**src/rtl/plab4_net_router_input_queue_tp_if.sv**
```systemverilog
`default_nettype none
// ============================================================================
// Module : plab4_net_router_input_queue_tp_if
// Brief  : Bundle of every handshake and data signal of the timing-protected
//          router input queue, for both security domains.
//          master : producer/consumer side (upstream link + downstream arbiter)
//          slave  : the queue itself
// Ports  : in_val/in_rdy/in_msg          enqueue handshake per domain
//          out_val/out_rdy/out_msg       dequeue handshake per domain
//          out_dest/out_cnt              head destination and occupancy
// Rev    : 1.0  initial release
// ============================================================================
interface plab4_net_router_input_queue_tp_if #(
  parameter int p_msg_nbits   = 44,
  parameter int p_num_entries = 4,
  parameter int p_num_routers = 8
);
  localparam int c_dest_nbits = $clog2(p_num_routers);
  localparam int c_cnt_nbits  = $clog2(p_num_entries) + 1;

  // domain 0
  logic                    in_val_d0;
  logic                    in_rdy_d0;
  logic [p_msg_nbits-1:0]  in_msg_d0;
  logic                    out_val_d0;
  logic                    out_rdy_d0;
  logic [p_msg_nbits-1:0]  out_msg_d0;
  logic [c_dest_nbits-1:0] out_dest_d0;
  logic [c_cnt_nbits-1:0]  out_cnt_d0;

  // domain 1
  logic                    in_val_d1;
  logic                    in_rdy_d1;
  logic [p_msg_nbits-1:0]  in_msg_d1;
  logic                    out_val_d1;
  logic                    out_rdy_d1;
  logic [p_msg_nbits-1:0]  out_msg_d1;
  logic [c_dest_nbits-1:0] out_dest_d1;
  logic [c_cnt_nbits-1:0]  out_cnt_d1;

  modport master (
    output in_val_d0, in_msg_d0, out_rdy_d0,
    output in_val_d1, in_msg_d1, out_rdy_d1,
    input  in_rdy_d0, out_val_d0, out_msg_d0, out_dest_d0, out_cnt_d0,
    input  in_rdy_d1, out_val_d1, out_msg_d1, out_dest_d1, out_cnt_d1
  );

  modport slave (
    input  in_val_d0, in_msg_d0, out_rdy_d0,
    input  in_val_d1, in_msg_d1, out_rdy_d1,
    output in_rdy_d0, out_val_d0, out_msg_d0, out_dest_d0, out_cnt_d0,
    output in_rdy_d1, out_val_d1, out_msg_d1, out_dest_d1, out_cnt_d1
  );
endinterface
`default_nettype wire

```
**src/rtl/plab4_net_router_input_queue_tp.sv**
```systemverilog
`default_nettype none
// ============================================================================
// Module : plab4_net_router_input_queue_tp
// Brief  : Router input-port buffering with timing-channel protection. Two
//          statically partitioned FIFOs, one per security domain, with no
//          shared storage, pointer or status so neither domain can observe
//          the other through timing.
// Ports  : clk    clock, all state updates on posedge
//          reset  asynchronous active-high reset
//          q_if   slave side of plab4_net_router_input_queue_tp_if
//                 (enqueue/dequeue handshakes, head dest, occupancy per domain)
// Rev    : 1.0  initial release
// ============================================================================
module plab4_net_router_input_queue_tp #(
  parameter int p_msg_nbits   = 44,
  parameter int p_num_entries = 4,
  parameter int p_num_routers = 8
) (
  input  logic                                    clk,
  input  logic                                    reset,
  plab4_net_router_input_queue_tp_if.slave        q_if
);
  localparam int c_dest_nbits = $clog2(p_num_routers);
  localparam int c_cnt_nbits  = $clog2(p_num_entries) + 1;
  localparam int c_ptr_nbits  = $clog2(p_num_entries);
  localparam logic [c_cnt_nbits-1:0] c_full = c_cnt_nbits'(p_num_entries);

  // Per-domain views of the interface, indexed by domain so both FIFOs
  // come from one generate body.
  logic                   w_in_val  [2];
  logic [p_msg_nbits-1:0] w_in_msg  [2];
  logic                   w_out_rdy [2];
  logic                   w_in_rdy  [2];
  logic                   w_out_val [2];
  logic [p_msg_nbits-1:0] w_out_msg [2];
  logic [c_cnt_nbits-1:0] w_out_cnt [2];

  assign w_in_val[0]  = q_if.in_val_d0;
  assign w_in_msg[0]  = q_if.in_msg_d0;
  assign w_out_rdy[0] = q_if.out_rdy_d0;
  assign w_in_val[1]  = q_if.in_val_d1;
  assign w_in_msg[1]  = q_if.in_msg_d1;
  assign w_out_rdy[1] = q_if.out_rdy_d1;

  assign q_if.in_rdy_d0   = w_in_rdy[0];
  assign q_if.out_val_d0  = w_out_val[0];
  assign q_if.out_msg_d0  = w_out_msg[0];
  assign q_if.out_dest_d0 = w_out_msg[0][p_msg_nbits-1 -: c_dest_nbits];
  assign q_if.out_cnt_d0  = w_out_cnt[0];
  assign q_if.in_rdy_d1   = w_in_rdy[1];
  assign q_if.out_val_d1  = w_out_val[1];
  assign q_if.out_msg_d1  = w_out_msg[1];
  assign q_if.out_dest_d1 = w_out_msg[1][p_msg_nbits-1 -: c_dest_nbits];
  assign q_if.out_cnt_d1  = w_out_cnt[1];

  for (genvar g = 0; g < 2; g++) begin : g_dom
    logic [c_ptr_nbits-1:0] enq_ptr_q, enq_ptr_d;
    logic [c_ptr_nbits-1:0] deq_ptr_q, deq_ptr_d;
    logic [c_cnt_nbits-1:0] count_q,   count_d;
    logic [p_msg_nbits-1:0] storage_q [p_num_entries];
    logic                   w_enq;
    logic                   w_deq;

    // Ready/valid depend only on registered count: a full queue refuses
    // a new message even if the head leaves in the same cycle.
    assign w_in_rdy[g]  = (count_q != c_full);
    assign w_out_val[g] = (count_q != '0);
    assign w_enq        = w_in_val[g]  && w_in_rdy[g];
    assign w_deq        = w_out_rdy[g] && w_out_val[g];
    assign w_out_msg[g] = storage_q[deq_ptr_q];
    assign w_out_cnt[g] = count_q;

    // Power-of-two depth lets the pointers wrap by plain overflow.
    always_comb begin
      enq_ptr_d = enq_ptr_q;
      deq_ptr_d = deq_ptr_q;
      count_d   = count_q;
      if (w_enq) enq_ptr_d = enq_ptr_q + c_ptr_nbits'(1);
      if (w_deq) deq_ptr_d = deq_ptr_q + c_ptr_nbits'(1);
      case ({w_enq, w_deq})
        2'b10:   count_d = count_q + c_cnt_nbits'(1);
        2'b01:   count_d = count_q - c_cnt_nbits'(1);
        default: count_d = count_q;
      endcase
    end

    always_ff @(posedge clk or posedge reset) begin
      if (reset) begin
        enq_ptr_q <= '0;
        deq_ptr_q <= '0;
        count_q   <= '0;
      end else begin
        enq_ptr_q <= enq_ptr_d;
        deq_ptr_q <= deq_ptr_d;
        count_q   <= count_d;
      end
    end

    // Message storage carries no reset; contents are only observed while
    // count marks them valid.
    always_ff @(posedge clk) begin
      if (w_enq) storage_q[enq_ptr_q] <= w_in_msg[g];
    end
  end
endmodule
`default_nettype wire

```
**src/flat_wrapper.sv**
```systemverilog
// flat-port wrapper written by rule: the top's interface ports become plain ports
module plab4_net_router_input_queue_tp_flat 
#(
  parameter int p_msg_nbits   = 44,
  parameter int p_num_entries = 4,
  parameter int p_num_routers = 8
)
  (clk, reset, q_if_in_val_d0, q_if_in_msg_d0, q_if_out_rdy_d0, q_if_in_val_d1, q_if_in_msg_d1, q_if_out_rdy_d1, q_if_in_rdy_d0, q_if_out_val_d0, q_if_out_msg_d0, q_if_out_dest_d0, q_if_out_cnt_d0, q_if_in_rdy_d1, q_if_out_val_d1, q_if_out_msg_d1, q_if_out_dest_d1, q_if_out_cnt_d1);
  plab4_net_router_input_queue_tp_if #(.p_msg_nbits(p_msg_nbits), .p_num_entries(p_num_entries), .p_num_routers(p_num_routers)) q_if_i ();
  input  logic clk;
  input  logic reset;
  input wire logic [$bits(q_if_i.in_val_d0)-1:0] q_if_in_val_d0;
  input wire logic [$bits(q_if_i.in_msg_d0)-1:0] q_if_in_msg_d0;
  input wire logic [$bits(q_if_i.out_rdy_d0)-1:0] q_if_out_rdy_d0;
  input wire logic [$bits(q_if_i.in_val_d1)-1:0] q_if_in_val_d1;
  input wire logic [$bits(q_if_i.in_msg_d1)-1:0] q_if_in_msg_d1;
  input wire logic [$bits(q_if_i.out_rdy_d1)-1:0] q_if_out_rdy_d1;
  output wire logic [$bits(q_if_i.in_rdy_d0)-1:0] q_if_in_rdy_d0;
  output wire logic [$bits(q_if_i.out_val_d0)-1:0] q_if_out_val_d0;
  output wire logic [$bits(q_if_i.out_msg_d0)-1:0] q_if_out_msg_d0;
  output wire logic [$bits(q_if_i.out_dest_d0)-1:0] q_if_out_dest_d0;
  output wire logic [$bits(q_if_i.out_cnt_d0)-1:0] q_if_out_cnt_d0;
  output wire logic [$bits(q_if_i.in_rdy_d1)-1:0] q_if_in_rdy_d1;
  output wire logic [$bits(q_if_i.out_val_d1)-1:0] q_if_out_val_d1;
  output wire logic [$bits(q_if_i.out_msg_d1)-1:0] q_if_out_msg_d1;
  output wire logic [$bits(q_if_i.out_dest_d1)-1:0] q_if_out_dest_d1;
  output wire logic [$bits(q_if_i.out_cnt_d1)-1:0] q_if_out_cnt_d1;
  assign q_if_i.in_val_d0 = q_if_in_val_d0;
  assign q_if_i.in_msg_d0 = q_if_in_msg_d0;
  assign q_if_i.out_rdy_d0 = q_if_out_rdy_d0;
  assign q_if_i.in_val_d1 = q_if_in_val_d1;
  assign q_if_i.in_msg_d1 = q_if_in_msg_d1;
  assign q_if_i.out_rdy_d1 = q_if_out_rdy_d1;
  assign q_if_in_rdy_d0 = q_if_i.in_rdy_d0;
  assign q_if_out_val_d0 = q_if_i.out_val_d0;
  assign q_if_out_msg_d0 = q_if_i.out_msg_d0;
  assign q_if_out_dest_d0 = q_if_i.out_dest_d0;
  assign q_if_out_cnt_d0 = q_if_i.out_cnt_d0;
  assign q_if_in_rdy_d1 = q_if_i.in_rdy_d1;
  assign q_if_out_val_d1 = q_if_i.out_val_d1;
  assign q_if_out_msg_d1 = q_if_i.out_msg_d1;
  assign q_if_out_dest_d1 = q_if_i.out_dest_d1;
  assign q_if_out_cnt_d1 = q_if_i.out_cnt_d1;
  plab4_net_router_input_queue_tp #(.p_msg_nbits(p_msg_nbits), .p_num_entries(p_num_entries), .p_num_routers(p_num_routers)) u_core (.clk(clk), .reset(reset), .q_if(q_if_i));
endmodule
```
**config.mk**
```make
export PLATFORM = asap7
export DESIGN_NAME = plab4_net_router_input_queue_tp_flat
export DESIGN_NICKNAME = d
export VERILOG_FILES = /design/src/rtl/plab4_net_router_input_queue_tp_if.sv /design/src/rtl/plab4_net_router_input_queue_tp.sv /design/src/flat_wrapper.sv
export SDC_FILE = /design/constraint.sdc
export NUM_CORES = 1
export LEC_CHECK = 0
export BUFFER_PORTS_ARGS = -buffer_cell BUFx3_ASAP7_75t_R
export CAP_MARGIN = 20
export CORE_AREA = 1 1 23.2 23.4
export CORNER = TC
export CTS_CLUSTER_SIZE = 28
export DETAILED_ROUTE_END_ITERATION = 10
export DIE_AREA = 0 0 24.2 24.4
export GPL_ROUTABILITY_DRIVEN = 0
export PLACE_DENSITY_LB_ADDON = 0.15
export REMOVE_ABC_BUFFERS = 1
export SLEW_MARGIN = 20
export SYNTH_ARGS = -nofsm -noshare
export SYNTH_HDL_FRONTEND = slang
export SYNTH_SLANG_ARGS = --single-unit
```
**constraint.sdc**
```tcl
# times in ps, capacitances in fF
create_clock -name clk -period 460 [get_ports clk]
set_input_delay 46 -clock clk [delete_from_list [all_inputs] [get_ports clk]]
set_output_delay 46 -clock clk [all_outputs]
set_load 5 [all_outputs]
```
==> flow_summary.ini <==
[floorplanning]
ios = 198
coreArea_um2 = 490
die_x_um = 24.2
start_util = 0.496
dieArea_um2 = 590
rows = 82
die_y_um = 24.4

[min_path]
holdPathStages = 4
min-delay-start = q_if_out_rdy_d0
hold_end = u_core.g_dom[0].deq_ptr_q[0]$_DFFE_PP0P_
hold_path_class = in2reg

[yosys]
yosys.area.top_type = DFFHQNx1
synthTopCellsByArea = DFFHQNx1, AO21x1, NOR2x1
syn_area_per_cell_um2 = 0.129
synth_area_um2 = 243
synth.distinct_cells = 28
synthArstFlopShare = 0.0383
yosys.area.top_type_share = 0.422
synth_most_common_cell = AO21x1
ys_ff_latch = 366
synth_warnings = 1
ys_seq_area_frac = 0.444
synthCells = 1880
ys.flop_type = DFFHQNx1
synth_common_cells = AO21x1, DFFHQNx1, NOR2x1

[routing]
first_pass_iters = 4
drtIter0Drc = 218
vias_per_cell = 7.07
vias = 16600
ant_nets = 0
drc_errors = 0
wl_per_cell_um = 2.03
drt-total-wl_um = 4760

[cells_and_area]
layout.nets = 2265
final_core_utilization = 0.566
fin_cells = 2349
syn2layout_area_growth_pct = 14.2
antenna_cells = 0
fillers = 2503
postLayoutCellArea_um2 = 278
layout-drive-gt1-share = 0.314

[sta]
post-route-min-period_ps = 446
tightestPinTransition_ps = 215
hold_viol = 0
fmax_ghz = 2.24
slew_violations = 0
finalSetupViolCount = 0
rsz0062_at_grt = false
period_share = 0.969
maxSlewHeadroom = 0.329
fin_worst_skew_ps = 9.81
worst_slack_ps = 14.1

[critical_path]
worstPathRequired_ps = 414
crit_path_max_incr_delay_ps = 135
r2r_slack_ps = 117
crit_slowest_cell = DFFASRHQNx1
critPathMaxFanout = 38
startpoint_type = flip-flop
cp.arrival_ps = 400
reg2reg_from = u_core.g_dom[1].enq_ptr_q[1]$_DFFE_PP0P_
timing.rr.end = u_core.g_dom[1].storage_q[2][25]$_DFFE_PP_
crit_chain = BUFx6f, NAND2x1, OA211x2, AO21x1, BUFx3
startpoint = u_core.g_dom[1].deq_ptr_q[0]$_DFFE_PP0P_
end_kind = output pin
reg2regPathDepth = 6
critical_path_class = reg2out

[outcome]
status = finished clean

[power_and_ir_drop]
totalPowerFinal_mw = 6.08
power_leakage_nw = 226
power.density_mw_per_mm2 = 21900
ir_worst_vdd_uv = 8890

[grt]
grt_util_all_layers = 0.0961
overflow = 0
grt_pass1_vias = 15300
grt_first_pass_wirelength_um = 7580
grt_max_degree = 133

[placement]
io_buffers = 197
place_hpwl_um = 2930
dpl_cell_area_um2 = 255
place_ws_ps = 115
placed_cells = 2128

[job]
cap_violations = 0

[clock_network]
cts_tree = done
cts_htree_levels = 1
clock_latency_ps = 91
ctsRootBufferMaster = BUFx8
cts_setup_buffers = 0
cts_max_path_buffers = 3
path_clk_slew_ps = 20
cts_sinks = 366
numCtsBuffers = 21
## routing by layer
layer  up-vias  track usage  routed length (µm)
M7           -            0                   0
M6           0            0                   0
M5           0       0.0177                 132
M4         147       0.0193                 363
M3         718        0.193                2230
M2        8995        0.238                2040
M1        6746            -                   -
## registers in the layout, indices dropped and copies added, names as in the netlist
register                flops
u_core.g_dom.deq_ptr_q      4
u_core.g_dom.enq_ptr_q      4
u_core.g_dom.storage_q    352
u_core.q_if.out_cnt_d0      3
u_core.q_if.out_cnt_d1      3
## report_power, final
part / internal, mW / switching, mW
Combinational: 1.51 / 1.64
Sequential: 1.83 / 0.392
Clock: 0.380 / 0.327
Total: 3.73 / 2.35
## worst max-delay path: cells and delay by family, from the launching register on
family / cells / cell delay, ps
AOI/OAI and AO/OA: 2 / 60
buffers and inverters: 2 / 85
DFF: 1 / 135
and+or+nand+nor: 1 / 14
## cell usage in the layout, fill, tap and decap left out, types with 6 or more instances in the layout
cell type    count
DFFASRHQNx1     14
AOI21x1         89
BUFx6f          12
TIEHIx1         14
OAI21x1         46
AO21x2          71
BUFx16f         18
DFFHQNx1       352
NAND2x1         93
BUFx2          184
BUFx3          212
INVx1          150
BUFx10           7
AND3x1           7
OR2x2           46
OA211x2         99
XNOR2x2          7
AO21x1         418
AND2x2           6
INVx3            6
NOR2x1         312
## final cells by class
cell class	count	area (µm²)	share of cell area
multi-input cells	1206	114	0.412
flip-flops and latches	366	108	0.389
repair buffers	411	34.7	0.125
clock buffers	32	8.30	0.0299
inverters	151	6.63	0.0239
well taps	164	4.78	0.0172
tie cells	14	0.612	0.00221
clock inverters	5	0.365	0.00131
## per-stage QoR
step                      hold WS (ps)  TNS [ps]
after CTS                        0.478         0
final                             1.05         0
after global routing             0.830         0
after floorplan                   52.8    -56662
after global placement            66.0         0
after detailed placement          66.5         0
## cells by family after synthesis
kind of cell	synth area share
AOI/OAI and AO/OA	0.293
and+or+nand+nor	0.171
DFF	0.444
buffers and inverters	0.0852
xor gates and xnor gates	0.00666
other	0.000180
## worst max-delay path by stage
| stage | to | depth (start not counted) |
|---|---|---|
| after floorplan | q_if_out_dest_d1[0] | 3 |
| after global placement | q_if_out_msg_d1[12] | 5 |
| after detailed placement | q_if_out_dest_d1[2] | 5 |
| after CTS | q_if_out_msg_d1[39] | 5 |
| after global routing | q_if_out_msg_d0[40] | 6 |
| final | q_if_out_msg_d1[24] | 5 |
## repair_timing
| action | in CTS | in global routing |
|---|---|---|
| setup endpoints to repair | 0 | 2 |
| hold buffers | 183 | 0 |
| endpoints found under the hold margin | 368 | 0 |
| resized for setup | 0 | 1 |
Power figures use the tool's default switching activity.
